### src/rtl/shot_scoreboard.sv
// shot_scoreboard
// Game-state keeper between trajectory_calc and the output mux. It turns the
// raw start/shoot levels into edges, issues single-cycle fire pulses, tracks
// the shot budget, and accumulates score, hit streak and game-over status.
// A shot that gets no result_valid within TIMEOUT_CYC cycles is scored as a
// miss and raises a sticky per-game timeout flag.
module shot_scoreboard #(
    parameter int SHOTS_PER_GAME = 8,
    parameter int SCORE_W        = 5,
    parameter int TIMEOUT_CYC    = 31
) (
    input  logic               clk,
    input  logic               rst_n,
    input  logic               start_new_game,
    input  logic               shoot,
    input  logic               result_valid,
    input  logic               hit,
    output logic               shot_fire,
    output logic [SCORE_W-1:0] score,
    output logic [SCORE_W-1:0] streak,
    output logic [3:0]         shots_left,
    output logic               in_flight,
    output logic               game_over,
    output logic               timeout_err
);

    typedef enum logic [1:0] {
        ST_IDLE   = 2'd0,
        ST_READY  = 2'd1,
        ST_FLIGHT = 2'd2,
        ST_OVER   = 2'd3
    } state_t;

    localparam logic [3:0]         SHOTS_V   = 4'(SHOTS_PER_GAME);
    localparam logic [7:0]         TIMEOUT_V = 8'(TIMEOUT_CYC);
    localparam logic [SCORE_W-1:0] ZERO_S    = {SCORE_W{1'b0}};
    localparam logic [SCORE_W-1:0] ONE_S     = {{(SCORE_W-1){1'b0}}, 1'b1};
    localparam logic [SCORE_W-1:0] MAX_S     = {SCORE_W{1'b1}};

    // Saturating increment used for both score and streak.
    function automatic logic [SCORE_W-1:0] sat_inc(input logic [SCORE_W-1:0] v);
        logic [SCORE_W-1:0] r;
        if (v == MAX_S) begin
            r = v;
        end else begin
            r = v + ONE_S;
        end
        return r;
    endfunction

    state_t             state_q, state_d;
    logic               start_q, start_d;
    logic               shoot_q, shoot_d;
    logic [SCORE_W-1:0] score_q, score_d;
    logic [SCORE_W-1:0] streak_q, streak_d;
    logic [3:0]         shots_left_q, shots_left_d;
    logic               in_flight_q, in_flight_d;
    logic               game_over_q, game_over_d;
    logic               timeout_err_q, timeout_err_d;
    logic               shot_fire_q, shot_fire_d;
    logic [7:0]         timer_q, timer_d;

    logic               start_edge_s;
    logic               shoot_edge_s;
    logic               resolve_s;

    assign start_edge_s = start_new_game & ~start_q;
    assign shoot_edge_s = shoot & ~shoot_q;

    // Next-state and next-output computation; start edge overrides everything.
    always_comb begin
        state_d       = state_q;
        start_d       = start_new_game;
        shoot_d       = shoot;
        score_d       = score_q;
        streak_d      = streak_q;
        shots_left_d  = shots_left_q;
        in_flight_d   = in_flight_q;
        game_over_d   = game_over_q;
        timeout_err_d = timeout_err_q;
        shot_fire_d   = 1'b0;
        timer_d       = timer_q;
        resolve_s     = 1'b0;

        if (start_edge_s) begin
            state_d       = ST_READY;
            score_d       = ZERO_S;
            streak_d      = ZERO_S;
            shots_left_d  = SHOTS_V;
            in_flight_d   = 1'b0;
            game_over_d   = 1'b0;
            timeout_err_d = 1'b0;
            timer_d       = 8'd0;
        end else begin
            case (state_q)
                ST_IDLE: begin
                    state_d = ST_IDLE;
                end
                ST_READY: begin
                    if (shots_left_q == 4'd0) begin
                        // Empty budget while ready cannot normally occur; close the game.
                        state_d     = ST_OVER;
                        game_over_d = 1'b1;
                    end else if (shoot_edge_s) begin
                        state_d      = ST_FLIGHT;
                        shot_fire_d  = 1'b1;
                        shots_left_d = shots_left_q - 4'd1;
                        in_flight_d  = 1'b1;
                        timer_d      = 8'd0;
                    end else begin
                        state_d = ST_READY;
                    end
                end
                ST_FLIGHT: begin
                    if (result_valid) begin
                        // A real result beats a timeout landing on the same cycle.
                        resolve_s = 1'b1;
                        if (hit) begin
                            score_d  = sat_inc(score_q);
                            streak_d = sat_inc(streak_q);
                        end else begin
                            streak_d = ZERO_S;
                        end
                    end else if (timer_q == TIMEOUT_V) begin
                        resolve_s     = 1'b1;
                        streak_d      = ZERO_S;
                        timeout_err_d = 1'b1;
                    end else begin
                        timer_d = timer_q + 8'd1;
                    end

                    if (resolve_s) begin
                        in_flight_d = 1'b0;
                        if (shots_left_q == 4'd0) begin
                            state_d     = ST_OVER;
                            game_over_d = 1'b1;
                        end else begin
                            state_d = ST_READY;
                        end
                    end else begin
                        state_d = ST_FLIGHT;
                    end
                end
                ST_OVER: begin
                    state_d = ST_OVER;
                end
                default: begin
                    state_d = ST_IDLE;
                end
            endcase
        end
    end

    // State, edge-detect and output registers with asynchronous reset.
    always_ff @(posedge clk or negedge rst_n) begin
        if (!rst_n) begin
            state_q       <= ST_IDLE;
            start_q       <= 1'b0;
            shoot_q       <= 1'b0;
            score_q       <= ZERO_S;
            streak_q      <= ZERO_S;
            shots_left_q  <= 4'd0;
            in_flight_q   <= 1'b0;
            game_over_q   <= 1'b0;
            timeout_err_q <= 1'b0;
            shot_fire_q   <= 1'b0;
            timer_q       <= 8'd0;
        end else begin
            state_q       <= state_d;
            start_q       <= start_d;
            shoot_q       <= shoot_d;
            score_q       <= score_d;
            streak_q      <= streak_d;
            shots_left_q  <= shots_left_d;
            in_flight_q   <= in_flight_d;
            game_over_q   <= game_over_d;
            timeout_err_q <= timeout_err_d;
            shot_fire_q   <= shot_fire_d;
            timer_q       <= timer_d;
        end
    end

    assign shot_fire   = shot_fire_q;
    assign score       = score_q;
    assign streak      = streak_q;
    assign shots_left  = shots_left_q;
    assign in_flight   = in_flight_q;
    assign game_over   = game_over_q;
    assign timeout_err = timeout_err_q;

endmodule

### config.mk
export PLATFORM = ihp-sg13g2
export DESIGN_NAME = shot_scoreboard
export DESIGN_NICKNAME = d
export VERILOG_FILES = /design/src/rtl/shot_scoreboard.sv
export SDC_FILE = /design/constraint.sdc
export NUM_CORES = 1
export LEC_CHECK = 0
export BUFFER_PORTS_ARGS = -buffer_cell sg13g2_buf_2
export CORE_UTILIZATION = 52
export CTS_BUF_LIST = sg13g2_buf_4 sg13g2_buf_8
export CTS_CLUSTER_DIAMETER = 100
export DETAILED_ROUTE_END_ITERATION = 6
export PLACE_DENSITY = 0.75
export SLEW_MARGIN = 20
export SYNTH_ARGS = -nofsm -noshare
export SYNTH_HDL_FRONTEND = slang
export SYNTH_SLANG_ARGS = --single-unit
### constraint.sdc
create_clock -name clk -period 2.4 [get_ports clk]
set_input_delay 0.48 -clock clk [delete_from_list [all_inputs] [get_ports clk]]
set_output_delay 0.48 -clock clk [all_outputs]
set_load 0.03 [all_outputs]
### ihp-sg13g2_excerpts/config.mk
# Some lines of ihp-sg13g2/config.mk
# The design's config.mk overrides what is set with ?=.
export DONT_USE_CELLS += \
sg13g2_lgcp_1 \
sg13g2_sighold \
sg13g2_slgcp_1 \
sg13g2_dfrbp_2
export MIN_ROUTING_LAYER    ?= Metal2
export MAX_ROUTING_LAYER    ?= Metal5
### ihp-sg13g2_excerpts/tech.lef
# Some lines of ihp-sg13g2/lef/sg13g2_tech.lef
LAYER Metal1
  TYPE ROUTING ;
  DIRECTION HORIZONTAL ;
  PITCH 0.42 ;
  WIDTH 0.16 ;
END Metal1
LAYER Metal2
  TYPE ROUTING ;
  DIRECTION VERTICAL ;
  PITCH 0.48 ;
  WIDTH 0.20 ;
END Metal2
LAYER Metal3
  TYPE ROUTING ;
  DIRECTION HORIZONTAL ;
  PITCH 0.42 ;
  WIDTH 0.20 ;
END Metal3
LAYER Metal4
  TYPE ROUTING ;
  DIRECTION VERTICAL ;
  PITCH 0.48 ;
  WIDTH 0.20 ;
END Metal4
LAYER Metal5
  TYPE ROUTING ;
  DIRECTION HORIZONTAL ;
  PITCH 0.42 ;
  WIDTH 0.20 ;
END Metal5
# Some lines of ihp-sg13g2/lef/sg13g2_stdcell.lef
SITE CoreSite
  CLASS CORE ;
  SIZE 0.48 BY 3.78 ;
END CoreSite
### ihp-sg13g2_excerpts/setRC.tcl
# Some lines of ihp-sg13g2/setRC.tcl
# kohm/um and pF/um, for estimates until the routed wires are extracted.
set_layer_rc -layer Metal2 -resistance 2.53519E-03 -capacitance 1.69121E-04
set_layer_rc -layer Metal3 -resistance 1.54329E-03 -capacitance 1.82832E-04
set_layer_rc -layer Metal4 -resistance 6.31424E-04 -capacitance 1.66454E-04
set_layer_rc -layer Metal5 -resistance 6.84051E-04 -capacitance 8.57431E-05
set_wire_rc -signal -resistance 2.07259E-03 -capacitance 1.73072E-04
set_wire_rc -clock -resistance 2.48603E-03 -capacitance 1.44812E-04
### ihp-sg13g2_excerpts/cells.lib
/* Excerpt of the cell library that the flow read, with its values unchanged. Cells: for some kinds
   of gate, the type with the most instances after synthesis (run 1). Some cells of the worst setup
   path after layout (run 1) are included. Delay tables are given for some arcs of that path. Of an
   arc's conditions, only those that set its delay on the path are kept. Everything else is left
   out. */
/* ihp-sg13g2/lib/sg13g2_stdcell_typ_1p20V_25C.lib */
library (sg13g2_stdcell_typ_1p20V_25C) {
  delay_model : table_lookup;
  capacitive_load_unit (1,pf);
  leakage_power_unit : "1pW";
  time_unit : "1ns";
  voltage_unit : "1V";
  input_threshold_pct_fall : 50;
  input_threshold_pct_rise : 50;
  nom_temperature : 25;
  nom_voltage : 1.2;
  output_threshold_pct_fall : 50;
  output_threshold_pct_rise : 50;
  slew_lower_threshold_pct_fall : 20;
  slew_lower_threshold_pct_rise : 20;
  slew_upper_threshold_pct_fall : 80;
  slew_upper_threshold_pct_rise : 80;
  operating_conditions (sg13g2_stdcell_typ_1p20V_25C) {
    process : 1;
    temperature : 25;
    voltage : 1.2;
  }
  lu_table_template (TIMING_DELAY_7x7ds1) {
    variable_1 : input_net_transition;
    variable_2 : total_output_net_capacitance;
  }
  cell (sg13g2_a22oi_1) {
    area : 10.8486;
    pin (Y) {
      direction : "output";
      function : "!((A1*A2)+(B1*B2))";
      timing () {
        related_pin : "B1";
        timing_sense : negative_unate;
        timing_type : combinational;
        when : "(A1 * !A2)";
        cell_rise (TIMING_DELAY_7x7ds1) {
          index_1 ("0.0186, 0.0966, 0.174, 0.3294, 0.6408, 1.263, 2.5074");
          index_2 ("0.001, 0.0234, 0.039, 0.0648, 0.108, 0.18, 0.3");
          values ( \
            "0.0570122, 0.189285, 0.279486, 0.428416, 0.677611, 1.09264, 1.78424", \
            "0.0875936, 0.225227, 0.315707, 0.46484, 0.714441, 1.12967, 1.82213", \
            "0.108453, 0.259634, 0.350844, 0.499918, 0.749359, 1.16515, 1.85599", \
            "0.1374, 0.321113, 0.41991, 0.572738, 0.822456, 1.23777, 1.92887", \
            "0.176961, 0.416226, 0.535882, 0.70812, 0.969771, 1.38781, 2.07851", \
            "0.227735, 0.547114, 0.701041, 0.916426, 1.22169, 1.67299, 2.37297", \
            "0.292571, 0.718108, 0.926576, 1.20906, 1.60081, 2.14383, 2.92616" \
          );
        }
      }
    }
    pin (A1) {
      direction : "input";
      capacitance : 0.00310361;
    }
    pin (A2) {
      direction : "input";
      capacitance : 0.00309569;
    }
    pin (B1) {
      direction : "input";
      capacitance : 0.00303787;
    }
    pin (B2) {
      direction : "input";
      capacitance : 0.00301539;
    }
  }
  cell (sg13g2_buf_1) {
    area : 7.2576;
    pin (X) {
      direction : "output";
      function : "A";
      timing () {
        related_pin : "A";
        timing_sense : positive_unate;
        timing_type : combinational;
        cell_rise (TIMING_DELAY_7x7ds1) {
          index_1 ("0.0186, 0.0966, 0.174, 0.3294, 0.6408, 1.263, 2.5074");
          index_2 ("0.001, 0.0234, 0.039, 0.0648, 0.108, 0.18, 0.3");
          values ( \
            "0.0497009, 0.115315, 0.158891, 0.230819, 0.350969, 0.551218, 0.884669", \
            "0.0829743, 0.149228, 0.192875, 0.26469, 0.385024, 0.585176, 0.91895", \
            "0.103788, 0.170779, 0.214343, 0.286279, 0.406452, 0.606907, 0.940268", \
            "0.132908, 0.202704, 0.246186, 0.317797, 0.437829, 0.63809, 0.971759", \
            "0.172056, 0.249008, 0.292117, 0.363637, 0.483223, 0.683356, 1.01661", \
            "0.224761, 0.315172, 0.358203, 0.429152, 0.5489, 0.747993, 1.08054", \
            "0.295565, 0.406667, 0.45348, 0.525325, 0.64542, 0.845755, 1.1786" \
          );
        }
      }
    }
    pin (A) {
      direction : "input";
      capacitance : 0.00226339;
    }
  }
  cell (sg13g2_dfrbpq_1) {
    area : 48.9888;
    cell_leakage_power : 510.516;
    pin (Q) {
      direction : "output";
      function : "IQ";
    }
    pin (CLK) {
      direction : "input";
      capacitance : 0.00276968;
    }
    pin (D) {
      direction : "input";
      capacitance : 0.00141962;
    }
    pin (RESET_B) {
      direction : "input";
      capacitance : 0.00508666;
    }
    ff (IQ,IQN) {
      clear : "RESET_B'";
      clocked_on : "CLK";
      next_state : "D";
    }
  }
  cell (sg13g2_nor2_1) {
    area : 7.2576;
    cell_leakage_power : 82.9235;
    pin (Y) {
      direction : "output";
      function : "!(A+B)";
    }
    pin (A) {
      direction : "input";
      capacitance : 0.00304068;
    }
    pin (B) {
      direction : "input";
      capacitance : 0.00291906;
    }
  }
  cell (sg13g2_o21ai_1) {
    area : 9.072;
    cell_leakage_power : 126.64;
    pin (Y) {
      direction : "output";
      function : "!((A1+A2)*B1)";
    }
    pin (A1) {
      direction : "input";
      capacitance : 0.00337155;
    }
    pin (A2) {
      direction : "input";
      capacitance : 0.0033406;
    }
    pin (B1) {
      direction : "input";
      capacitance : 0.00320963;
    }
  }
  cell (sg13g2_or4_1) {
    area : 14.5152;
    pin (X) {
      direction : "output";
      function : "(A+B+C+D)";
      timing () {
        related_pin : "A";
        timing_sense : positive_unate;
        timing_type : combinational;
        cell_fall (TIMING_DELAY_7x7ds1) {
          index_1 ("0.0186, 0.0966, 0.174, 0.3294, 0.6408, 1.263, 2.5074");
          index_2 ("0.001, 0.0234, 0.039, 0.0648, 0.108, 0.18, 0.3");
          values ( \
            "0.186325, 0.273292, 0.314355, 0.376627, 0.47518, 0.635858, 0.90263", \
            "0.21251, 0.299456, 0.341238, 0.403, 0.501472, 0.662333, 0.928837", \
            "0.231399, 0.318971, 0.360401, 0.422785, 0.520952, 0.681753, 0.948369", \
            "0.259576, 0.349301, 0.391453, 0.454151, 0.552887, 0.713769, 0.980452", \
            "0.297874, 0.392412, 0.436033, 0.500334, 0.599201, 0.760749, 1.0277", \
            "0.342544, 0.448359, 0.494647, 0.560988, 0.661532, 0.823234, 1.09098", \
            "0.390952, 0.517973, 0.570618, 0.642783, 0.748923, 0.912335, 1.18113" \
          );
        }
      }
    }
    pin (A) {
      direction : "input";
      capacitance : 0.00258785;
    }
    pin (B) {
      direction : "input";
      capacitance : 0.00249715;
    }
    pin (C) {
      direction : "input";
      capacitance : 0.00246439;
    }
    pin (D) {
      direction : "input";
      capacitance : 0.00238229;
    }
  }
}
Cells and area after synthesis (run 1), for the excerpt's cell types
- instances and area (library cell ; count ; area (sq um)):
    dfrbpq_1 ; 30 ; 1469.7
    nor2_1 ; 15 ; 108.9
    o21ai_1 ; 14 ; 127.0
    a22oi_1 ; 3 ; 32.5
    or4_1 ; 2 ; 29.0
    buf_1 ; 2 ; 14.5
    types not in the excerpt (26) ; 101 ; 974.3
    total ; 167 ; 2756.0

Worst setup path after layout (run 1), arc by arc
Extracted parasitics: loads include the wires, and delays are computed at the effective capacitance, not at the whole load.
- path type: register -> register
- clock arrival at the launching flip-flop: 0.2081 ns
- arcs (library cell ; arc ; edge in and out ; wire delay to the input (ns) ; slew at the input (ns) ; load (pF) ; cell delay (ns)):
    dfrbpq_1 ; CLK->Q ; rise->fall ; 0.0000 ; 0.0335 ; 0.0200 ; 0.2077
    or2_2 ; A->X ; fall->fall ; 0.0002 ; 0.0689 ; 0.0246 ; 0.1808
    or4_1 ; A->X ; fall->fall ; 0.0003 ; 0.0642 ; 0.0170 ; 0.2636
    a21oi_2 ; A1->Y ; fall->rise ; 0.0003 ; 0.0886 ; 0.0130 ; 0.1022
    buf_1 ; A->X ; rise->rise ; 0.0001 ; 0.0852 ; 0.0331 ; 0.1712
    nand3_1 ; C->Y ; rise->fall ; 0.0002 ; 0.1406 ; 0.0064 ; 0.1275
    a22oi_1 ; B1->Y ; fall->rise ; 0.0001 ; 0.0837 ; 0.0020 ; 0.0886
- arrival time: 1.3508 ns
- required time: 2.4830 ns
- setup slack: 1.1323 ns

==> results of run 1 <==
-- layout make-up --
class	count	area [sq um]
Clock buffer	9	131
Sequential cell	30	1470
Multi-Input combinational cell	123	1210
Timing Repair Buffer	30	259
Inverter	12	65.3
Fill cell	265	1790
Clock inverter	2	10.9
-- cells in the mapped netlist (4+ instances only) --
cell type / count / share of area
nor4_1: 4 / 0.016
nand2b_1: 5 / 0.016
nor2_1: 15 / 0.040
o21ai_1: 14 / 0.046
dfrbpq_1: 30 / 0.53
nor3_1: 9 / 0.030
nand3_1: 6 / 0.020
nand2_1: 14 / 0.037
a21oi_1: 13 / 0.043
and2_1: 5 / 0.016
inv_1: 12 / 0.024
nand4_1: 5 / 0.020
a21o_1: 7 / 0.032
-- cell families after synthesis --
family,synth area share
and+or+nand+nor,0.277
AOI/OAI and AO/OA,0.138
DFF,0.533
buffers and inverters,0.0290
xor gates and xnor gates,0.0158
muxes,0.00658
-- through the flow --
stage / area [sq um] / utilization / worst slack (ns)
floorplan: 2760 / - / 1.19
global placement: 3000 / 0.609 / 0.984
detailed placement: 3000 / 0.609 / 0.927
CTS: 3140 / 0.637 / 1.14
global route: 3140 / 0.637 / 1.04
finish: 3140 / 0.637 / 1.13
-- flip-flops by register name, summed over array words and instances (netlist names) --
signal       flops
game_over        1
timeout_err      1
shots_left       4
start_q          1
shot_fire        1
score            5
streak           5
shoot_q          1
timer_q          8
state_q          2
in_flight        1
-- tightest hold or removal path: cells and delay by family (launching register included) --
family | cells | cell delay (ns)
compound gates | 1 | 0.05
flops | 1 | 0.18
buf+inv | 1 | 0.03
-- power groups by stage --
| stage | combinational (mW) | sequential [mW] | clock, mW |
|---|---|---|---|
| final | 0.270 | 0.841 | 0.253 |
| after global routing | 0.295 | 0.847 | 0.282 |
| after CTS | 0.272 | 0.840 | 0.261 |
| after detailed placement | 0.271 | 0.847 | 0 |
| after global placement | 0.265 | 0.845 | 0 |
| after floorplan | 0.129 | 0.890 | 0 |
-- metal layers --
metal   global-route usage  wire length (microns)  vias up
Metal5                   0                      0        -
Metal4                   0                    129        0
Metal3              0.0956                   1990       36
Metal2               0.166                   2730      606
Metal1                   -                      -      687
-- final timing paths --
path	startpoint	end	slack, ns
worst max-delay path	timer_q[6]	streak[2]	1.13
worst min-delay path	game_over	game_over	0.29
worst max register to register	timer_q[6]	streak[2]	1.13
worst min register to register	game_over	game_over	0.29
max in group asynchronous	rst_n	timer_q[4]	1.45
min in group asynchronous	rst_n	streak[0]	0.50
==> qor.csv, run 1 <==
metric;value;unit
Clock power frac;0.186;
PwrDens;434;nW/um^2
commonest non-fill, non-tap cell in the layout;dfrbpq_1;
r2r worst-path depth;6;
layout cell share with drive strength beyond 1;0.189;
post-synthesis cell type count;32;
part of the power in registers;0.616;
total CTS buffers;9;
most frequent cells in the layout;dfrbpq_1, buf_2, nor2_1;
drt drc;0;
critical path required time;2.48;ns
count of final max-slew check failures;0;
Die Y;108;microns
Post-CTS Setup Bufs;0;
Yosys reg bits;30;
final setup TNS;0;ns
Post-Syn Instances;167;
mapped cell area;2760;sq um
static leakage;125;nW
first-pass iteration count of the detailed router;4;
delay-heaviest family, CP;simple AND/OR/NAND/NOR gates;
post-cts sizing count;0;
RSZ-0062 raised after global routing;false;
Hold Buf Count CTS;0;
DR vias;1329;
non-filler cells, final;206;
maximum clock insertion buffer count;2;
routed wire length;4850;microns
Clock Latency Late Sink;0.21;ns
Total Power;1.36;mW
final setup violation count;0;
core footprint;4930;sq um
antenna-violating nets left;0;
GR Util All Layers;0.0632;
I/O pin cnt;24;
initial antenna violation count;0;
antenna cells;0;
Critical Path, Cell by Cell;or2_2 -> or4_1 -> a21oi_2 -> buf_1 -> nand3_1 -> a22oi_1;
Rel. slew slack;0.877;
Sw Pwr;336;uW
DR WL/cell;23.5;microns
CP arrival;1.35;ns
H-tree levels;3;
f_max;789;MHz
max-fanout violation count;0;
peak fanout along the critical path;8;
Synth Area per Inst;16.5;sq um
VDD IR max;0.00385;V
Initial Util;0.559;
initial drt markers;73;
CP max-delay cell;or4_1;
Crit Path Category;reg -> reg;
Slew @ Worst Pin;0.309;ns
die area;11600;sq um
sw frac;0.246;
gr ovfl total;0;
Avg Vias per Cell;6.45;
Comb power frac;0.198;
final-report hold violation count;0;
Power Internal;1.03;mW
Hold WC Path Type;reg -> reg;
syn nets;173;
GPL Wtd Cong;0.474;
placed cell count;195;
Area Growth Syn to Fin;14.0;%
max_cap viols;0;
HPWL Detailed;3720;microns
fin crit share;0.528;
Worst setup EP type;flop;
Final Critical Period;1.27;ns
first-pass GRT wire length;7980;microns
skew final;0.00467;ns
# nets final;212;
clk slew on worst S/H paths;0.04;ns
status;finished clean;
Buf/Inv on CP;1;
register area share after synthesis;0.533;
Hold Path Stages;2;
CTS tree;done;
hold_ws;0.291;ns
via count of the first global-routing pass;1330;
most common flop cell mapped by yosys;dfrbpq_1;
stages on the worst setup path;6;
Root Buffer;buf_4;
well tap count;0;
Yosys warning count;1;
largest net degree at the start of global routing;9;
type of origin of the critical path;flop;
CTS sink count;30;
input/output buffers;23;
Die Width;108;microns
Core Rows;18;
peak per-stage delay on the critical path;0.26;ns
Power figures use the tool's default switching activity.
==> run 2, diff against run 1 <==
--- a/config.mk
+++ b/config.mk
@@ -10,7 +10,7 @@
 export CTS_BUF_LIST = sg13g2_buf_4 sg13g2_buf_8
 export CTS_CLUSTER_DIAMETER = 100
 export DETAILED_ROUTE_END_ITERATION = 6
-export PLACE_DENSITY = 0.75
+export PLACE_DENSITY = 0.78
 export SLEW_MARGIN = 20
 export SYNTH_ARGS = -nofsm -noshare
 export SYNTH_HDL_FRONTEND = slang
==> constraint.sdc (replaced) <==
create_clock -name clk -period 1.1 [get_ports clk]
set_input_delay 0.22 -clock clk [delete_from_list [all_inputs] [get_ports clk]]
set_output_delay 0.22 -clock clk [all_outputs]
set_load 0.03 [all_outputs]
==> run 2 against run 1 <==
  * The run now ends with setup timing unresolved
  * Critical endpoint is now timer_q[7]
  * Sequential cell count stayed put
  * Largest power group unchanged
  * Critical path depth up 1
  * Final area is 11% higher
  * Combinational power increased to 2.8 times the previous value
==> qor.csv, run 2 (synthesis results as in run 1) <==
metric;value;unit;change
status;finished with violations;;was finished clean
violated checks;setup timing;;
Biggest register;timer_q;;unchanged
initial drt markers;119;;was 73
fillcell total;232;;was 265
final-report hold violation count;0;;unchanged
fin crit share;1.01;;was 0.528
gr ovfl total;0;;unchanged
Final Critical Period;1.11;ns;was 1.27 ns
CTS sink count;30;;unchanged
commonest non-fill, non-tap cell in the layout;buf_1;;was dfrbpq_1
RSZ-0062 raised after global routing;true;;was false
layout cell share with drive strength beyond 1;0.264;;was 0.189
Die Width;108;microns;unchanged
input/output buffers;23;;unchanged
well tap count;0;;unchanged
drt drc;0;;unchanged
Root Buffer;buf_4;;unchanged
Total Power;3.14;mW;was 1.36 mW
GR Util All Layers;0.0679;;was 0.0632
largest net degree at the start of global routing;9;;unchanged
type of origin of the critical path;flop;;unchanged
antenna cells;0;;unchanged
antenna-violating nets left;0;;unchanged
Slew @ Worst Pin;0.279;ns;was 0.309 ns
critical path required time;1.20;ns;was 2.48 ns
max-fanout violation count;0;;unchanged
Metal3 routed wirelength;2220;microns;was 1990 microns
skew final;0.00507;ns;was 0.00467 ns
f_max;899;MHz;was 789 MHz
maximum clock insertion buffer count;2;;unchanged
final setup violation count;1;;was 0
peak fanout along the critical path;4;;was 8
most frequent cells in the layout;buf_1, buf_2, dfrbpq_1;;was dfrbpq_1, buf_2, nor2_1
Area Growth Syn to Fin;26.2;%;was 14.0%
max_cap viols;0;;unchanged
PwrDens;902;nW/um^2;was 434 nW/um^2
DR vias;1511;;was 1329
total CTS buffers;9;;unchanged
H-tree levels;3;;unchanged
final worst-path setup slack;-0.0121;ns;was 1.13 ns
initial antenna violation count;0;;unchanged
CTS tree;done;;unchanged
first-pass iteration count of the detailed router;4;;unchanged
I/O pin cnt;24;;unchanged
DR WL Metal4;400;microns;was 129 microns
VDD IR max;0.0143;V;was 0.00385 V
count of final max-slew check failures;0;;unchanged
GPL Wtd Cong;0.491;;was 0.474
Worst setup EP type;flop;;unchanged
Initial Util;0.559;;unchanged
Rel. slew slack;0.889;;was 0.877
max reg flops;8;;unchanged
via count of the first global-routing pass;1444;;was 1330
clk slew on worst S/H paths;0.04;ns;about the same
static leakage;109;nW;was 125 nW
CP arrival;1.22;ns;was 1.35 ns
core footprint;4930;sq um;unchanged
Hold WC Path Type;in -> reg;;was reg -> reg
Avg Vias per Cell;6.32;;was 6.45
die area;11600;sq um;unchanged
fin util;0.705;;was 0.637
Core Rows;18;;unchanged
routed wire length;5520;microns;was 4850 microns
# nets final;245;;was 212
HPWL Detailed;3930;microns;was 3720 microns
first-pass GRT wire length;8500;microns;was 7980 microns
routed length on Metal2;2900;microns;was 2730 microns
DR WL/cell;23.1;microns;was 23.5 microns
Crit Path Category;reg -> reg;;unchanged
Clock Latency Late Sink;0.22;ns;was 0.21 ns
Die Y;108;microns;unchanged
## run 2: changes by cell type in the layout (fill, tap and decap cells not counted), moves of 4 or more
cell      before  now
buf_2         23   28
nor2_2         1    5
nor2_1        15   11
buf_1          7   34
dfrbpq_2       0    5
dfrbpq_1      30   25
## run 2: worst max-delay path, cell delays in order (launching register included)
cell and delay, ns:
dfrbpq_1 0.19, buf_2 0.08, nand3b_1 0.14, buf_2 0.12
nor4_2 0.19, a21oi_1 0.11, o21ai_1 0.11, nand2_1 0.05
## run 2: area by class of cell
cell class / count / area (sq um) / share of cell area
Inverter: 12 / 67.1 / 0.0193
Clock inverter: 2 / 10.9 / 0.00313
Timing Repair Buffer: 63 / 524 / 0.151
Multi-Input combinational cell: 123 / 1270 / 0.364
Sequential cell: 30 / 1480 / 0.425
Clock buffer: 9 / 131 / 0.0376
## run 2: worst paths after layout
| kind | from | to | slack, ns | depth (start not counted) |
|---|---|---|---|---|
| setup reg to reg | timer_q[0] | timer_q[7] | -0.01 | 7 |
| min in group asynchronous | rst_n | shots_left[2] | 0.24 | 1 |
| max in group asynchronous | rst_n | shoot_q | 0.57 | 2 |
| hold reg to reg | timeout_err | timeout_err | 0.29 | 2 |
| setup / recovery | timer_q[0] | timer_q[7] | -0.01 | 7 |
| hold / removal | shoot | shoot_q | 0.1 | 1 |
## run 2: layer usage
metal | global-route usage | share of wire
Metal5 | 0 | 0
Metal4 | 0.00508 | 0.073
Metal3 | 0.0998 | 0.40
Metal2 | 0.177 | 0.53
## run 2: stage by stage
step	cells	hold slack, ns	setup TNS (ns)	cell area [sq um]	setup slack, ns
5_1_grt	239	0.0823	-0.471	3480	-0.0753
2_1_floorplan	167	0.252	0	2760	0.0217
3_3_place_gp	217	0.283	0	3180	0.00789
6_report	239	0.0954	-0.0121	3480	-0.0121
3_5_place_dp	217	0.285	-0.0180	3180	-0.0180
4_1_cts	229	0.0895	0	3330	0.0000979
## run 2: what timing repair did
item,in CTS,in global routing
hold endpoints to repair,0,0
cloned,0,0
hold buffers,0,0
pin swaps,1,14
setup buffers,1,10
setup endpoints to repair,4,23
resized for setup,1,21
## run 2: power by group
part	internal (mW)	switching (mW)
Combinational	0.314	0.444
Sequential	1.73	0.0929
Clock	0.304	0.257
==> run 3, diff against run 2 <==
--- a/config.mk
+++ b/config.mk
@@ -10,8 +10,10 @@
 export CTS_BUF_LIST = sg13g2_buf_4 sg13g2_buf_8
 export CTS_CLUSTER_DIAMETER = 100
 export DETAILED_ROUTE_END_ITERATION = 6
+export HOLD_SLACK_MARGIN = 0.02
 export PLACE_DENSITY = 0.78
 export SLEW_MARGIN = 20
 export SYNTH_ARGS = -nofsm -noshare
 export SYNTH_HDL_FRONTEND = slang
 export SYNTH_SLANG_ARGS = --single-unit
+export TNS_END_PERCENT = 1
==> constraint.sdc (replaced) <==
create_clock -name clk -period 1.1 [get_ports clk]
set_input_delay 0.22 -clock clk [delete_from_list [all_inputs] [get_ports clk]]
set_output_delay 0.22 -clock clk [all_outputs]
set_load 0.05 [all_outputs]
==> run 3 against run 2 <==
  * The run still ends with setup timing unresolved
  * Combinational power fell by 2%
  * Sequential cell count did not move
  * Cell count fell by 2.5%
  * First-iteration DRC count fell by 19%
  * Maximum frequency fell by 0.28%
  * Via count fell by 6.0%
  * Count of clock-buffer cells in the layout did not move
  * Total power rose by 1.3%
  * Core utilization fell by 1.8 points
  * Clock power rose by 5.7%
==> qor.csv, run 3 (synthesis results as in run 1) <==
metric;value;unit;change
max-fanout violation count;0;;unchanged
gr ovfl total;0;;unchanged
Rel. slew slack;0.895;;was 0.889
Crit Path Category;reg -> reg;;unchanged
CP max-delay cell;nor4_2;;was dfrbpq_1
maximum clock insertion buffer count;2;;unchanged
type of origin of the critical path;flop;;unchanged
Register-to-Register Setup Slack;-0.02;ns;was -0.01 ns
f_max;897;MHz;was 899 MHz
I/O pin cnt;24;;unchanged
well tap count;0;;unchanged
Biggest register;timer_q;;unchanged
Final Critical Period;1.12;ns;was 1.11 ns
clk slew on worst S/H paths;0.04;ns;about the same
CP arrival;1.21;ns;was 1.22 ns
layout cell share with drive strength beyond 1;0.245;;was 0.264
Placed Area;3120;sq um;was 3180 sq um
Critical Path, Cell by Cell;buf_2 -> nand3b_1 -> nor4_2 -> a21oi_1 -> o21ai_1 -> nand2_1;;was buf_2 -> nand3b_1 -> buf_2 -> nor4_2 -> a21oi_1 -> o21ai_1 -> nand2_1
Slew @ Worst Pin;0.263;ns;was 0.279 ns
Core Rows;18;;unchanged
peak fanout along the critical path;4;;unchanged
first-pass GRT wire length;8190;microns;was 8500 microns
non-filler cells, final;233;;was 239
max reg flops;8;;unchanged
DR WL/cell;22.4;microns;was 23.1 microns
initial antenna violation count;0;;unchanged
hold_ws;0.0979;ns;was 0.0954 ns
CTS sink count;30;;unchanged
GPL Wtd Cong;0.497;;was 0.491
RSZ-0062 raised after global routing;true;;unchanged
CP endpoint;timer_q[7];;unchanged
Hold WC Path Type;in -> reg;;unchanged
final worst-path setup slack;-0.0152;ns;was -0.0121 ns
commonest non-fill, non-tap cell in the layout;buf_2;;was buf_1
fin util;0.687;;was 0.705
final setup violation count;3;;was 1
via count of the first global-routing pass;1408;;was 1444
H-tree levels;3;;unchanged
static leakage;114;nW;was 109 nW
critical path required time;1.19;ns;was 1.20 ns
stages on the worst setup path;6;;was 7
VDD IR max;0.00702;V;was 0.0143 V
first-pass iteration count of the detailed router;4;;unchanged
Root Buffer;buf_4;;unchanged
Area Growth Syn to Fin;22.9;%;was 26.2%
input/output buffers;23;;unchanged
antenna-violating nets left;0;;unchanged
drt drc;0;;unchanged
Avg Vias per Cell;6.09;;was 6.32
RR Startpoint;timer_q[0];;unchanged
Initial Util;0.559;;unchanged
initial drt markers;96;;was 119
final-report hold violation count;0;;unchanged
Die Width;108;microns;unchanged
skew final;0.00801;ns;was 0.00507 ns
count of final max-slew check failures;0;;unchanged
violated checks;setup timing;;unchanged
DR vias;1420;;was 1511
R2R Path End;timer_q[7];;unchanged
Worst Setup SP;timer_q[0];;unchanged
most frequent cells in the layout;buf_2, dfrbpq_1, buf_1;;was buf_1, buf_2, dfrbpq_1
# nets final;234;;was 245
design area;3390;sq um;was 3480 sq um
GR Util All Layers;0.0652;;was 0.0679
PwrDens;938;nW/um^2;was 902 nW/um^2
Total Power;3.18;mW;was 3.14 mW
total CTS buffers;9;;unchanged
delay-heaviest family, CP;simple AND/OR/NAND/NOR gates;;unchanged
status;finished with violations;;unchanged
CTS tree;done;;unchanged
final setup TNS;-0.0257;ns;was -0.0121 ns
Hold Buf Count CTS;0;;unchanged
peak per-stage delay on the critical path;0.24;ns;was 0.19 ns
fillcell total;241;;was 232
max_cap viols;0;;unchanged
hold path startpoint;start_new_game;;was shoot
placed cell count;210;;was 217
Buf/Inv on CP;1;;was 2
HPWL Detailed;3900;microns;was 3930 microns
Worst setup EP type;flop;;unchanged
Die Y;108;microns;unchanged
die area;11600;sq um;unchanged
routed wire length;5220;microns;was 5520 microns
core footprint;4930;sq um;unchanged
Clock Latency Late Sink;0.22;ns;about the same
fin crit share;1.01;;about the same
r2r worst-path depth;6;;was 7
antenna cells;0;;unchanged
Setup WS pre-CTS;-0.00347;ns;was -0.0180 ns
largest net degree at the start of global routing;9;;unchanged
==> run 3: cell count changes in the layout (fill, tap and decap cells not counted), moves of 3 or more <==
cell,change
buf_1,-13
inv_1,+6
buf_2,+3
nor2_1,+3
nor2_2,-3
==> run 3: worst min path at each step <==
stage	slack (ns)	to	cells after the start
2_1_floorplan	0.25	shoot_q	0
3_3_place_gp	0.28	timeout_err	2
3_5_place_dp	0.29	game_over	2
4_1_cts	0.09	shoot_q	1
5_1_grt	0.08	shoot_q	1
6_report	0.1	start_q	1
==> run 3: layout make-up <==
class	instances	area (sq um)	share of cell area
clock buffer	9	131	0.0386
timing repair buffer	52	434	0.128
sequential	30	1480	0.437
multi-input combinational	123	1240	0.366
inverter	12	65.3	0.0193
clock inverter	7	38.1	0.0112
==> run 3: power by group <==
part	internal (mW)	switching [mW]	total (mW)
Sequential	1.73	0.113	1.84
Clock	0.318	0.274	0.592
Combinational	0.263	0.479	0.742
==> run 3: worst reg2reg max path: stages (launching register included) <==
cell      delay (ns)
dfrbpq_1        0.19
buf_2           0.09
nand3b_1        0.18
nor4_2          0.24
a21oi_1         0.13
o21ai_1         0.11
nand2_1         0.06
==> run 3: what timing repair did <==
action / CTS / global route
setup buffers: 3 / 4
pin swaps: 1 / 9
endpoints found under the setup margin: 2 / 20
resized for setup: 0 / 10
==> run 3: metal layers <==
metal / routed length, microns / track usage
Metal5: 0 / 0
Metal3: 2190 / 0.0979
Metal4: 128 / 0.00127
Metal2: 2910 / 0.171
